[config.mk]
export PLATFORM = asap7
export DESIGN_NAME = seq_detector_multi
export DESIGN_NICKNAME = d
export VERILOG_FILES = /design/src/rtl/seq_det_pkg.sv /design/src/rtl/seq_det_slot.sv /design/src/rtl/seq_detector_multi.sv
export SDC_FILE = /design/constraint.sdc
export NUM_CORES = 1
export LEC_CHECK = 0
export BUFFER_PORTS_ARGS = -buffer_cell BUFx2_ASAP7_75t_R
export CAP_MARGIN = 30
export CORE_MARGIN = 0.5
export CORE_UTILIZATION = 60
export CORNER = TC
export CTS_CLUSTER_SIZE = 10
export DETAILED_ROUTE_END_ITERATION = 16
export GPL_TIMING_DRIVEN = 1
export MAX_ROUTING_LAYER = M5
export PLACE_DENSITY_LB_ADDON = 0.1
export RECOVER_POWER = 25
export SETUP_SLACK_MARGIN = 5.0
export SLEW_MARGIN = 20
export SYNTH_ARGS = -nofsm -noshare
export SYNTH_HDL_FRONTEND = slang
export SYNTH_HIERARCHICAL = 1
export SYNTH_MINIMUM_KEEP_SIZE = 0
export SYNTH_SLANG_ARGS = --single-unit
[constraint.sdc]
# times in ps, capacitances in fF
create_clock -name clk -period 470 [get_ports clk]
set_clock_uncertainty 5 [all_clocks]
set_input_delay 94 -clock clk [delete_from_list [all_inputs] [get_ports clk]]
set_output_delay 94 -clock clk [all_outputs]
set_load 1 [all_outputs]
[src/rtl/seq_det_pkg.sv]
// Shared helpers for the multi-pattern serial detector: index sizing and the
// lowest-set-bit encoder used to report the winning slot.
package seq_det_pkg;

  localparam int MAX_SLOTS = 64;

  function automatic int idx_width(input int n);
    return (n > 2) ? $clog2(n) : 1;
  endfunction

  // Scans high to low so the last assignment is the lowest set bit.
  function automatic int lowest_set(input logic [MAX_SLOTS-1:0] v);
    lowest_set = 0;
    for (int i = MAX_SLOTS-1; i >= 0; i--)
      if (v[i]) lowest_set = i;
  endfunction

endpackage

[src/rtl/seq_det_slot.sv]
// One pattern slot: pattern/mask registers plus the masked window comparator.
// An all-zero mask disables the slot rather than matching everything.
module seq_det_slot
  import seq_det_pkg::*;
#(
  parameter int             W        = 8,
  parameter logic [W-1:0]   DEF_PAT  = '0,
  parameter logic [W-1:0]   DEF_MASK = '0
) (
  input  logic         clk,
  input  logic         rst_n,
  input  logic         i_we,
  input  logic [W-1:0] i_pattern,
  input  logic [W-1:0] i_mask,
  input  logic [W-1:0] i_window,
  output logic         o_hit
);

  logic [W-1:0] r_pat;
  logic [W-1:0] r_mask;

  always_ff @(posedge clk or negedge rst_n) begin
    if (!rst_n) begin
      r_pat  <= DEF_PAT;
      r_mask <= DEF_MASK;
    end else if (i_we) begin
      r_pat  <= i_pattern;
      r_mask <= i_mask;
    end
  end

  assign o_hit = (|r_mask) && (((i_window ^ r_pat) & r_mask) == '0);

endmodule

[src/rtl/seq_detector_multi.sv]
// Serial stream matcher against NUM_PATTERNS masked slots, with optional
// history flush after a match and a saturating match counter.
module seq_detector_multi
  import seq_det_pkg::*;
#(
  parameter int                         PATTERN_WIDTH   = 8,
  parameter int                         NUM_PATTERNS    = 4,
  parameter int                         CNT_WIDTH       = 16,
  parameter logic [PATTERN_WIDTH-1:0]   DEFAULT_PATTERN = 8'hB5
) (
  input  logic                                   clk,
  input  logic                                   rst_n,
  input  logic                                   i_enable,
  input  logic                                   i_serial_in,
  input  logic                                   i_overlap_en,
  input  logic                                   i_cfg_we,
  input  logic [idx_width(NUM_PATTERNS)-1:0]     i_cfg_idx,
  input  logic [PATTERN_WIDTH-1:0]               i_cfg_pattern,
  input  logic [PATTERN_WIDTH-1:0]               i_cfg_mask,
  input  logic                                   i_clear_count,
  output logic                                   o_match_valid,
  output logic [NUM_PATTERNS-1:0]                o_match_vec,
  output logic [idx_width(NUM_PATTERNS)-1:0]     o_match_idx,
  output logic [CNT_WIDTH-1:0]                   o_match_count
);

  localparam int W  = PATTERN_WIDTH;
  localparam int N  = NUM_PATTERNS;
  localparam int IW = idx_width(NUM_PATTERNS);
  localparam int FW = $clog2(W);
  localparam logic [W-1:0]  ONES   = '1;
  localparam logic [W-1:0]  ZEROS  = '0;
  localparam logic [FW-1:0] FILL_MAX = FW'(W-1);

  logic [W-2:0]  r_hist;
  logic [FW-1:0] r_fill;
  logic [W-1:0]  w_window;
  logic [N-1:0]  w_hits;
  logic          w_fire;
  logic          w_match;

  assign w_window = {r_hist, i_serial_in};

  for (genvar k = 0; k < N; k++) begin : g_slot
    seq_det_slot #(
      .W        (W),
      .DEF_PAT  ((k == 0) ? DEFAULT_PATTERN : ZEROS),
      .DEF_MASK ((k == 0) ? ONES : ZEROS)
    ) u_slot (
      .clk       (clk),
      .rst_n     (rst_n),
      .i_we      (i_cfg_we && (i_cfg_idx == IW'(k))),
      .i_pattern (i_cfg_pattern),
      .i_mask    (i_cfg_mask),
      .i_window  (w_window),
      .o_hit     (w_hits[k])
    );
  end

  // Only a full window of real bits may match; config writes blank the cycle.
  assign w_fire  = i_enable && !i_cfg_we && (r_fill == FILL_MAX);
  assign w_match = w_fire && (|w_hits);

  always_ff @(posedge clk or negedge rst_n) begin
    if (!rst_n) begin
      r_hist <= '0;
      r_fill <= '0;
    end else if (i_cfg_we || (w_match && !i_overlap_en)) begin
      r_hist <= '0;
      r_fill <= '0;
    end else if (i_enable) begin
      r_hist <= w_window[W-2:0];
      if (r_fill != FILL_MAX) r_fill <= r_fill + 1'b1;
    end
  end

  always_ff @(posedge clk or negedge rst_n) begin
    if (!rst_n) begin
      o_match_valid <= 1'b0;
      o_match_vec   <= '0;
      o_match_idx   <= '0;
    end else begin
      o_match_valid <= w_match;
      o_match_vec   <= w_match ? w_hits : '0;
      o_match_idx   <= w_match ? IW'(lowest_set(MAX_SLOTS'(w_hits))) : '0;
    end
  end

  always_ff @(posedge clk or negedge rst_n) begin
    if (!rst_n)                                o_match_count <= '0;
    else if (i_clear_count)                    o_match_count <= '0;
    else if (w_match && (o_match_count != '1)) o_match_count <= o_match_count + 1'b1;
  end

endmodule

==> results.md, run 1 <==
* Starting density of the core at 62.2%
* Bufs on Longest Clock Path at 2
* Clk root buf: BUFx4
* Count leader, synth: DFFASRHQNx1
* Most frequent cells after synthesis: 97 x DFFASRHQNx1, 73 x NOR2x1, 71 x AO21x1
* Slew of the pin with the lowest slew margin at around 160 ps
* First-pass GRT wire length at 2160 um
* WL/cell at 1.99 um
* Clock period minus worst slack at 426 ps
* Post-synthesis sequential area ratio at 52.2%
* Worst skew pair latency at about 66 ps
* Worst min path class: in2async
* HPWL Detailed at 983 um
* Max-Cap Viols at 0
* Fin. Hold Viols at 0
* Worst r2r src: r_hist[0]$_DFFE_PN0P_
* Worst Setup SP: r_hist[0]$_DFFE_PN0P_
* Placer's final routability congestion estimate at 0.629
* Crit path required time at 513 ps
* DR vias/cell at 6.98
* Post-route ant nets at 0
* 1st-pass router iterations at 4
* Die area at 140 sq um
* CTS buffer count at 9
* Postcts setup bufs at 0
* DR vias at between 4,000 and 5,000
* M2 wire length at 482 um
* Synth Warn # at 36
* Clock transition at path regs at approximately 28 ps
* Drt first-iter violations at 117
* Peak supply drop at 3200 uV
* Synth-to-Final Area Change at 15.1%
* Post-synth top area cell: DFFASRHQNx1
* Fin crit share at 90.6%
* Grt ovf at 0
* Final Non-Filler Cells at 670
* Worst Path Arrival at around 470 ps
* Startpoint types: flop
* Number of I/O port buffers at 47
* Setup CP Type: reg2reg
* Ant. Diodes at 0
* Pins Over Slew Limit at 0
* Ys flop type: DFFASRHQNx1
* Clk sink count at a little under 100
* Placed Cells at 652
* Area share of the largest cell type after synthesis at 52.2%
* Die Width at 11.8 um
* Avg Cell Area, Syn at 0.158 sq um
* Maximum clock rate at 2350 MHz
* M4 routed WL at 164 um
* Die height at between 10 and 15 um
* Status: complete, no violations
* Pleak at 49.7 nW
* Post-route DRC at 0
* Setup TNS at 0 ps
* Yosys cell types at 38
* Site Rows at 39
* Asr flop ratio synth at 100%
* Largest net degree at the start of global routing at 67
* Crit path capture type: flop
* Routed wl M3 at 647 um
* NumNets Final at about 610
* Post_cts resized at 0
* Core Box Area at 113 sq um
* Crit Path Max Fanout at 11
* Total global routing track utilization at between 10% and 20%
* PD cells at 6190 nW/um^2
* Vias in the first global route at 4,272
* Top post-synthesis cells by area: DFFASRHQNx1 52%, NOR2x1 9.1%, AO21x1 8.8%, XOR2x2 5.5%, INVx1 2.7%
* CTS Hold Bufs at 0
* RSZ-0062 raised after global routing: no
* Endpoints failing setup at 0
* CTS tree: built
* I/O pins at 48
* Total wire length at 1330 um
* Syn Inst Count at 446
* H-tree depth at 3
* Cell area after synthesis at between 70 and 80 sq um
* Max-slew headroom at 49.0%
* Share of cells above drive strength 1 at 24.2%
* Register bit total from synthesis at 97
==> power by group <==
group / total [mW] / leakage [nW] / internal, mW / switching (mW)
combinational: 0.124 / 32.1 / 0.0696 / 0.0539
clock: 0.135 / 1.98 / 0.0549 / 0.0805
sequential: 0.243 / 15.6 / 0.213 / 0.0303
total: 0.502 / 49.7 / 0.337 / 0.165
==> final cells by class <==
type | instances | area, sq um
fillers | 578 | 32.1
inverters | 45 | 2.03
multi-input cells | 282 | 29.8
clock inverters | 4 | 0.321
well taps | 78 | 2.27
tie cells | 97 | 4.24
flip-flops and latches | 97 | 36.8
repair buffers | 55 | 4.32
clock buffers | 12 | 1.34
==> worst paths after layout <==
check	cells after the start	endpoint	slack [ps]
setup / recovery	11	o_match_count[6]$_DFFE_PN0P_	44
hold reg to reg	1	o_match_count[15]$_DFFE_PN0P_	56
max in group asynchronous	3	g_slot[0].u_slot/r_pat[0]$_DFFE_PN1P_	264
setup reg to reg	11	o_match_count[6]$_DFFE_PN0P_	44
min in group clk	2	g_slot[1].u_slot/r_pat[3]$_DFFE_PN0P_	43
hold / removal	1	g_slot[3].u_slot/r_mask[7]$_DFFE_PN0P_	11
==> worst max-delay path, cell delays in order (launching register included) <==
cell and delay (ps):
DFFASRHQNx1 58, INVx1 31, XOR2x1 37, OA222x2 34, AND3x1 17, OA211x2 40, OR4x2 50, NAND2x2 19
INVx4 16, OA211x2 46, XNOR2x2 31, AND2x2 19
==> placed cells by master (no fill, tap or decap), types with 3 or more instances in the layout <==
cell type / count
AND5x1: 4
OA211x2: 7
OA22x2: 8
OR3x1: 7
AND3x1: 14
NAND2x1: 4
XOR2x1: 8
AOI21x1: 3
AO32x1: 8
AO21x1: 71
XOR2x2: 24
OAI21x1: 3
DFFASRHQNx1: 97
INVx3: 3
NOR2x1: 73
TIEHIx1: 97
AND4x1: 5
BUFx3: 4
OR2x2: 3
BUFx4: 9
AND2x2: 8
OA222x2: 4
OR4x1: 4
XNOR2x2: 3
INVx1: 43
BUFx2: 51
NOR3x1: 3
OA21x2: 7
==> cells by family after synthesis <==
group                     after synthesis  share of synthesized area [%]
DFF                                    97                           52.2
and+or+nand+nor                       132                           17.3
other                                   5                          0.311
xor gates and xnor gates               35                           8.14
AOI/OAI and AO/OA                     115                           16.8
buffers and inverters                  62                           5.18
==> flip-flops by register name, indices dropped and copies added (netlist names) <==
register / cells
g_slot.u_slot/r_mask: 32
g_slot.u_slot/r_pat: 32
o_match_count: 16
o_match_idx: 2
o_match_valid: 1
o_match_vec: 4
r_fill: 3
r_hist: 7
==> per-layer routing <==
| metal | part of all wire (%) | GRT usage [%] | vias to the layer above |
|---|---|---|---|
| M1 | - | - | 1676 |
| M2 | 36 | 32.7 | 2582 |
| M3 | 49 | 23.5 | 369 |
| M4 | 12 | 2.39 | 48 |
| M5 | 2.7 | 3.31 | 0 |
| M6 | 0 | - | 0 |
| M7 | 0 | - | - |
==> stage by stage <==
step                      worst slack, ps  util [%]  hold slack [ps]  area (sq um)  power [mW]
final                                44.0      71.7             10.9          81.1       0.502
after CTS                            47.0      71.3             42.5          80.7       0.501
after floorplan                      58.7         -             53.4          74.4       0.345
after detailed placement             33.5      69.9             56.3          79.1       0.370
after global placement               39.5      69.9             56.5          79.1       0.368
after global routing                 33.1      71.7             5.72          81.1       0.517
Note: power is estimated with default switching activity, not from simulation.
==> run 2, diff against run 1 <==
- CORE_UTILIZATION: 60 -> 45
==> run 2 against run 1 <==
Compared with the run above: worst setup slack improved by 1.9 ps; first-iteration DRC count increased by 0.85%; global-route usage decreased by 3.6 points; combinational power about the same; die area increased by 30%; sequential share of layout area is 0.15 points lower; flip-flop and latch count stayed put; cell area increased by 0.34%; critical path type unchanged; highest routed layer unchanged.
==> results.md, run 2 (synthesis results as in run 1) <==
* Clk root buf: BUFx4
* Drt first-iter violations at 118 (+0.85%)
* DR vias at 4,581 (-2.0%)
* CTS buffer count at 9 (unchanged)
* Die Width at 13.5 um (+14%)
* Status: complete, no violations
* Post_cts resized at 0 (unchanged)
* HPWL Detailed at 991 um (+0.80%)
* Worst min path class: in2reg
* Grt ovf at 0 (unchanged)
* Setup TNS at 0 ps (unchanged)
* Share of cells above drive strength 1 at 23.9% (-0.26 points)
* NumNets Final at 610 (-0.33%)
* Bufs and invs on worst path at 2 (unchanged)
* Worst skew pair latency at 66 ps (about the same)
* 1st-pass router iterations at 4 (unchanged)
* Site Rows at 46 (+18%)
* FF+latch area at 36.8 sq um (unchanged)
* Post-route ant nets at 0 (unchanged)
* Top flop regs: g_slot.u_slot/r_mask (32), g_slot.u_slot/r_pat (32), o_match_count (16)
* Max-Cap Viols at 0 (unchanged)
* Clock Power Share at 29.3% (+2.3 points)
* CTS Hold Bufs at 0 (unchanged)
* Biggest cell delay along the critical path at 58 ps (about the same)
* Synth-to-Final Area Change at 15.5%
* Die height at 13.5 um (+14%)
* Largest net degree at the start of global routing at 46 (-31%)
* Hold Worst Slack at 42.2 ps (+31.3 ps)
* Vias in the first global route at 4,133 (-3.3%)
* CTS tree: built
* Combinational share of power at 23.6% (-1.0 points)
* Layout fillers at 808 (+40%)
* Placer's final routability congestion estimate at 0.636 (+1.2%)
* Pleak at 49.6 nW (-0.21%)
* Postcts setup bufs at 0 (unchanged)
* Crit path capture type: flop
* Sw Pwr at 165 uW (+0.30%)
* Pins Over Slew Limit at 0 (unchanged)
* Peak supply drop at 1740 uV (-46%)
* Total wire length at 1370 um (+3.2%)
* Max-slew headroom at 30.9% (-18 points)
* Crit Path Max Fanout at 11 (unchanged)
* Bufs on Longest Clock Path at 2 (unchanged)
* PD cells at 6340 nW/um^2 (+2.5%)
* Starting density of the core at 45.7% (-17 points)
* RSZ-0062 raised after global routing: no
* M4 routed WL at 105 um (-36%)
* CP delay by family, top: compound AO/OA/AOI/OAI gates
* Die area at 182 sq um (+30%)
* Clock period minus worst slack at 424 ps (-1.92 ps)
* Crit path max-delay cell type: DFFASRHQNx1
* DR vias/cell at 6.72 (-3.7%)
* Commonest cells after routing, fill and taps aside: 97 x DFFASRHQNx1, 97 x TIEHIx1, 73 x NOR2x1
* Crit-path cells: INVx1 -> XOR2x1 -> OA222x2 -> AND3x1 -> OA211x2 -> OR4x2 -> NAND2x2 -> INVx4 -> OA211x2 -> XNOR2x2 -> AND2x2
* Worst Path Arrival at 468 ps (about the same)
* H-tree depth at 3 (unchanged)
* Placed Cells at 666 (+2.1%)
* I/O pins at 48 (unchanged)
* Overall power at 516 uW (+2.8%)
* Maximum clock rate at 2360 MHz (+0.45%)
* M2 wire length at 562 um (+17%)
* Post-route DRC at 0 (unchanged)
* Slew of the pin with the lowest slew margin at 221 ps (+58.0 ps)
* Number of I/O port buffers at 47 (unchanged)
* Fin crit share at 90.2% (-0.41 points)
* Switching share of total power at 32.0% (-0.80 points)
* Crit path required time at 514 ps (about the same)
* Total global routing track utilization at 12.6% (-3.6 points)
* Fin. Hold Viols at 0 (unchanged)
* Startpoint types: flop
* Clock transition at path regs at 29 ps (about the same)
* Most frequent CP cell: OA211x2
* Pint at 351 uW (+4.1%)
* WL/cell at 2.01 um (+1.4%)
* Clk sink count at 97 (unchanged)
* Ant. Diodes at 0 (unchanged)
* Setup CP Type: reg2reg
* Routed wl M3 at 672 um (+3.9%)
* Endpoints failing setup at 0 (unchanged)
* Core Box Area at 154 sq um (+36%)
* Final Non-Filler Cells at 682 (+1.8%)
* First-pass GRT wire length at 2170 um (+0.46%)
* Flop pwr share at 47.1% (-1.3 points)
* Area taken by multi-input logic gates at 29.8 sq um (unchanged)
run 2: cell count changes in the layout (fill, tap and decap cells not counted), sizes merged:
cell  previous run  this run
BUF             67        66
INV             49        48
run 2: through the flow:
stage	utilization (%)	instance area [sq um]	setup WS (ps)
floorplan	-	74.4	58.7
global placement	51.6	79.5	37.8
detailed placement	51.6	79.5	35.4
finish	52.7	81.4	46.0
global route	52.7	81.4	31.7
CTS	52.8	81.4	46.5
run 2: worst register-to-register path, delay by kind of cell (launching register included):
family / cells / stage delay (ps)
compound gates: 3 / 121
xor+xnor: 2 / 70
buf+inv: 2 / 48
flops: 1 / 58
simple gates: 4 / 105
run 2: area by class of cell:
| class | count | area share [%] |
|---|---|---|
| Sequential cell | 97 | 45.2 |
| Multi-Input combinational cell | 282 | 36.6 |
| Tie cell | 97 | 5.22 |
| Timing Repair Buffer | 53 | 4.84 |
| Tap cell | 92 | 3.30 |
| Inverter | 45 | 2.49 |
| Clock buffer | 13 | 2.06 |
| Clock inverter | 3 | 0.287 |
run 2: power by group through the flow:
| stage | Clock, mW | Combinational (mW) | Sequential (mW) |
|---|---|---|---|
| floorplan | 0 | 0.103 | 0.242 |
| global placement | 0 | 0.120 | 0.249 |
| detailed placement | 0 | 0.121 | 0.248 |
| CTS | 0.153 | 0.122 | 0.243 |
| global route | 0.160 | 0.128 | 0.245 |
| finish | 0.151 | 0.122 | 0.243 |
run 2: path summary, 6_finish.rpt:
kind	from	slack, ps	cells past startpoint	endpoint
max	r_hist[0]$_DFFE_PN0P_	46	11	o_match_count[6]$_DFFE_PN0P_
min in group asynchronous	rst_n	46	1	r_fill[1]$_DFFE_PN0P_
max in group asynchronous	rst_n	193	2	g_slot[0].u_slot/r_pat[5]$_DFFE_PN1P_
min	i_cfg_mask[1]	42	2	g_slot[3].u_slot/r_mask[1]$_DFFE_PN0P_
min reg2reg	o_match_count[15]$_DFFE_PN0P_	57	1	o_match_count[15]$_DFFE_PN0P_
max reg2reg	r_hist[0]$_DFFE_PN0P_	46	11	o_match_count[6]$_DFFE_PN0P_
run 2: layer usage:
layer  share of wire [%]  global-route usage [%]
M7                     0                       -
M6                     0                       -
M5                   2.4                    2.81
M4                   7.6                    1.77
M3                    49                    18.8
M2                    41                    24.1
==> run 3, diff against run 2 <==
--- a/config.mk
+++ b/config.mk
@@ -9,2 +9,3 @@
 export CAP_MARGIN = 30
+export CORE_ASPECT_RATIO = 0.7
 export CORE_MARGIN = 0.5
--- a/constraint.sdc
+++ b/constraint.sdc
@@ -5,2 +5,2 @@
 set_output_delay 94 -clock clk [all_outputs]
-set_load 1 [all_outputs]
+set_load 10 [all_outputs]
==> run 3 against run 2 <==
Compared with the run above: flip-flop and latch count unchanged; count of clock-buffer cells in the layout down 1; first-iteration DRC count up 14%; sequential power about the same; global-route usage about the same; register-to-register slack about the same; maximum frequency down 0.15%; power down 2.7%; die area up 0.22%; worst setup slack worse by 0.63 ps; core utilization up 0.081 points; critical endpoint unchanged; largest cell class unchanged; highest routed layer unchanged.
==> results.md, run 3 (synthesis results as in run 1) <==
* Status: complete, no violations
* Synth-to-Final Area Change at 14.7%
* FF+latch area at 36.8 sq um (unchanged)
* Post-route DRC at 0 (unchanged)
* DR vias/cell at 6.81 (+1.4%)
* Vias in the first global route at 4,034 (-2.4%)
* Site Rows at 38 (-17%)
* Crit Path Max Fanout at 11 (unchanged)
* Setup TNS at 0 ps (unchanged)
* Clock transition at path regs at 29 ps (about the same)
* Placed Cells at 650 (-2.4%)
* Maximum clock rate at 2350 MHz (-0.15%)
* GRT busiest layer: M2
* Largest net degree at the start of global routing at 64 (+39%)
* H-tree depth at 3 (unchanged)
* Max-slew headroom at 51.9% (+21 points)
* Endpoints failing setup at 0 (unchanged)
* Starting density of the core at 46.1% (+0.40 points)
* Crit path required time at 515 ps (about the same)
* FF-to-FF setup slack at 45 ps (about the same)
* Flop pwr share at 48.5% (+1.4 points)
* CTS tree: built
* First-pass GRT wire length at 2160 um (-0.28%)
* Core Box Area at 153 sq um (-0.87%)
* Max-Cap Viols at 0 (unchanged)
* Worst min path class: in2async
* CTS buffer count at 9 (unchanged)
* Total wire length at 1400 um (+1.6%)
* Switching share of total power at 33.0% (+1.0 points)
* Commonest cells after routing, fill and taps aside: 97 x DFFASRHQNx1, 97 x TIEHIx1, 73 x NOR2x1
* Area taken by multi-input logic gates at 29.8 sq um (unchanged)
* Sw Pwr at 166 uW (+0.35%)
* Worst skew pair latency at 67 ps (about the same)
* Post_cts resized at 0 (unchanged)
* Top flop regs: g_slot.u_slot/r_mask (32), g_slot.u_slot/r_pat (32), o_match_count (16)
* Final Non-Filler Cells at 668 (-2.1%)
* Clock period minus worst slack at 425 ps (+0.626 ps)
* Placer's final routability congestion estimate at 0.586 (-7.9%)
* CTS Hold Bufs at 0 (unchanged)
* M4 usage at 2.71% (+0.94 points)
* Worst Path Arrival at 469 ps (about the same)
* DR vias at 4,548 (-0.72%)
* Pint at 336 uW (-4.1%)
* HPWL Detailed at 1030 um (+3.6%)
* Die height at 11.5 um (-15%)
* Routing usage on M2 at 27.9% (+3.8 points)
* Reg-to-reg critical path endpoint: o_match_count[6]$_DFFE_PN0P_
* Layout fillers at 798 (-1.2%)
* Pleak at 49.2 nW (-0.69%)
* Total global routing track utilization at 12.6% (-0.013 points)
* Fin. Hold Viols at 0 (unchanged)
* Number of I/O port buffers at 47 (unchanged)
* Drt first-iter violations at 134 (+14%)
* Post-route ant nets at 0 (unchanged)
* Worst r2r src: r_hist[0]$_DFFE_PN0P_
* Post-DP Area at 79.1 sq um (-0.59%)
* Postcts setup bufs at 0 (unchanged)
* Slew of the pin with the lowest slew margin at 154 ps (-67.2 ps)
* Crit path capture type: flop
* Ant. Diodes at 0 (unchanged)
* 1st-pass router iterations at 3 (-1)
* Reg2reg path depth at 11 (unchanged)
* RSZ-0062 raised after global routing: no
* Pins Over Slew Limit at 0 (unchanged)
* Share of cells above drive strength 1 at 24.2% (+0.26 points)
* Die Width at 16.0 um (+18%)
* Bufs on Longest Clock Path at 2 (unchanged)
* Startpoint types: flop
* Clk root buf: BUFx4
* Fin crit share at 90.4% (+0.13 points)
* Clock Power Share at 27.1% (-2.2 points)
* Clk sink count at 97 (unchanged)
* Peak supply drop at 2160 uV (+24%)
* I/O pins at 48 (unchanged)
* Die area at 183 sq um (+0.22%)
* WL/cell at 2.09 um (+3.7%)
* PD cells at 6220 nW/um^2 (-2.0%)
* Grt ovf at 0 (unchanged)
* Setup CP Type: reg2reg
* Final Instance Area at 80.8 sq um (-0.72%)
* NumNets Final at 612 (+0.33%)
* Combinational share of power at 24.4% (+0.8 points)
* M3 usage at 15.5% (-3.3 points)
==> run 3: metrics by stage <==
step / setup slack, ps / utilization (%) / hold WS [ps] / power, mW
global route: 35.2 / 52.8 / 1.37 / 0.520
floorplan: 58.7 / - / 53.4 / 0.345
detailed placement: 35.5 / 51.7 / 56.6 / 0.371
CTS: 46.3 / 52.8 / 38.9 / 0.504
finish: 45.3 / 52.8 / 7.97 / 0.502
global placement: 40.0 / 51.7 / 56.0 / 0.370
==> run 3: per-layer routing <==
metal	up-vias	wire length [um]
M1	1676	-
M7	-	0
M3	238	605
M2	2595	625
M6	0	0
M4	39	133
M5	0	30
==> run 3: cell type report <==
cell class / instances / area share, %
Timing Repair Buffer: 55 / 5.04
Multi-Input combinational cell: 282 / 36.9
Clock buffer: 12 / 1.66
Clock inverter: 4 / 0.397
Inverter: 45 / 2.51
Tap cell: 76 / 2.74
Sequential cell: 97 / 45.5
Tie cell: 97 / 5.25
==> run 3: power by group through the flow <==
stage | Sequential [mW] | Clock (mW) | Combinational (mW)
after floorplan | 0.242 | 0 | 0.103
after global placement | 0.249 | 0 | 0.121
after global routing | 0.245 | 0.146 | 0.129
after detailed placement | 0.249 | 0 | 0.122
final | 0.243 | 0.136 | 0.123
after CTS | 0.243 | 0.139 | 0.122
==> run 3: worst max-delay path: stages, from the launching register on <==
cell	delay (ps)
DFFASRHQNx1	59
INVx1	33
XOR2x1	36
OA222x2	34
AND3x1	17
OA211x2	40
OR4x2	50
NAND2x2	19
INVx4	15
OA211x2	45
XNOR2x2	31
AND2x2	19
==> run 3: worst max path at each step <==
| stage | start | depth (start not counted) | to |
|---|---|---|---|
| 2_1_floorplan | r_hist[2]$_DFFE_PN0P_ | 12 | o_match_count[6]$_DFFE_PN0P_ |
| 3_3_place_gp | i_serial_in | 11 | o_match_count[6]$_DFFE_PN0P_ |
| 3_5_place_dp | i_serial_in | 11 | o_match_count[6]$_DFFE_PN0P_ |
| 4_1_cts | r_hist[0]$_DFFE_PN0P_ | 11 | o_match_count[6]$_DFFE_PN0P_ |
| 5_1_grt | r_hist[2]$_DFFE_PN0P_ | 11 | o_match_count[6]$_DFFE_PN0P_ |
| 6_report | r_hist[0]$_DFFE_PN0P_ | 11 | o_match_count[6]$_DFFE_PN0P_ |
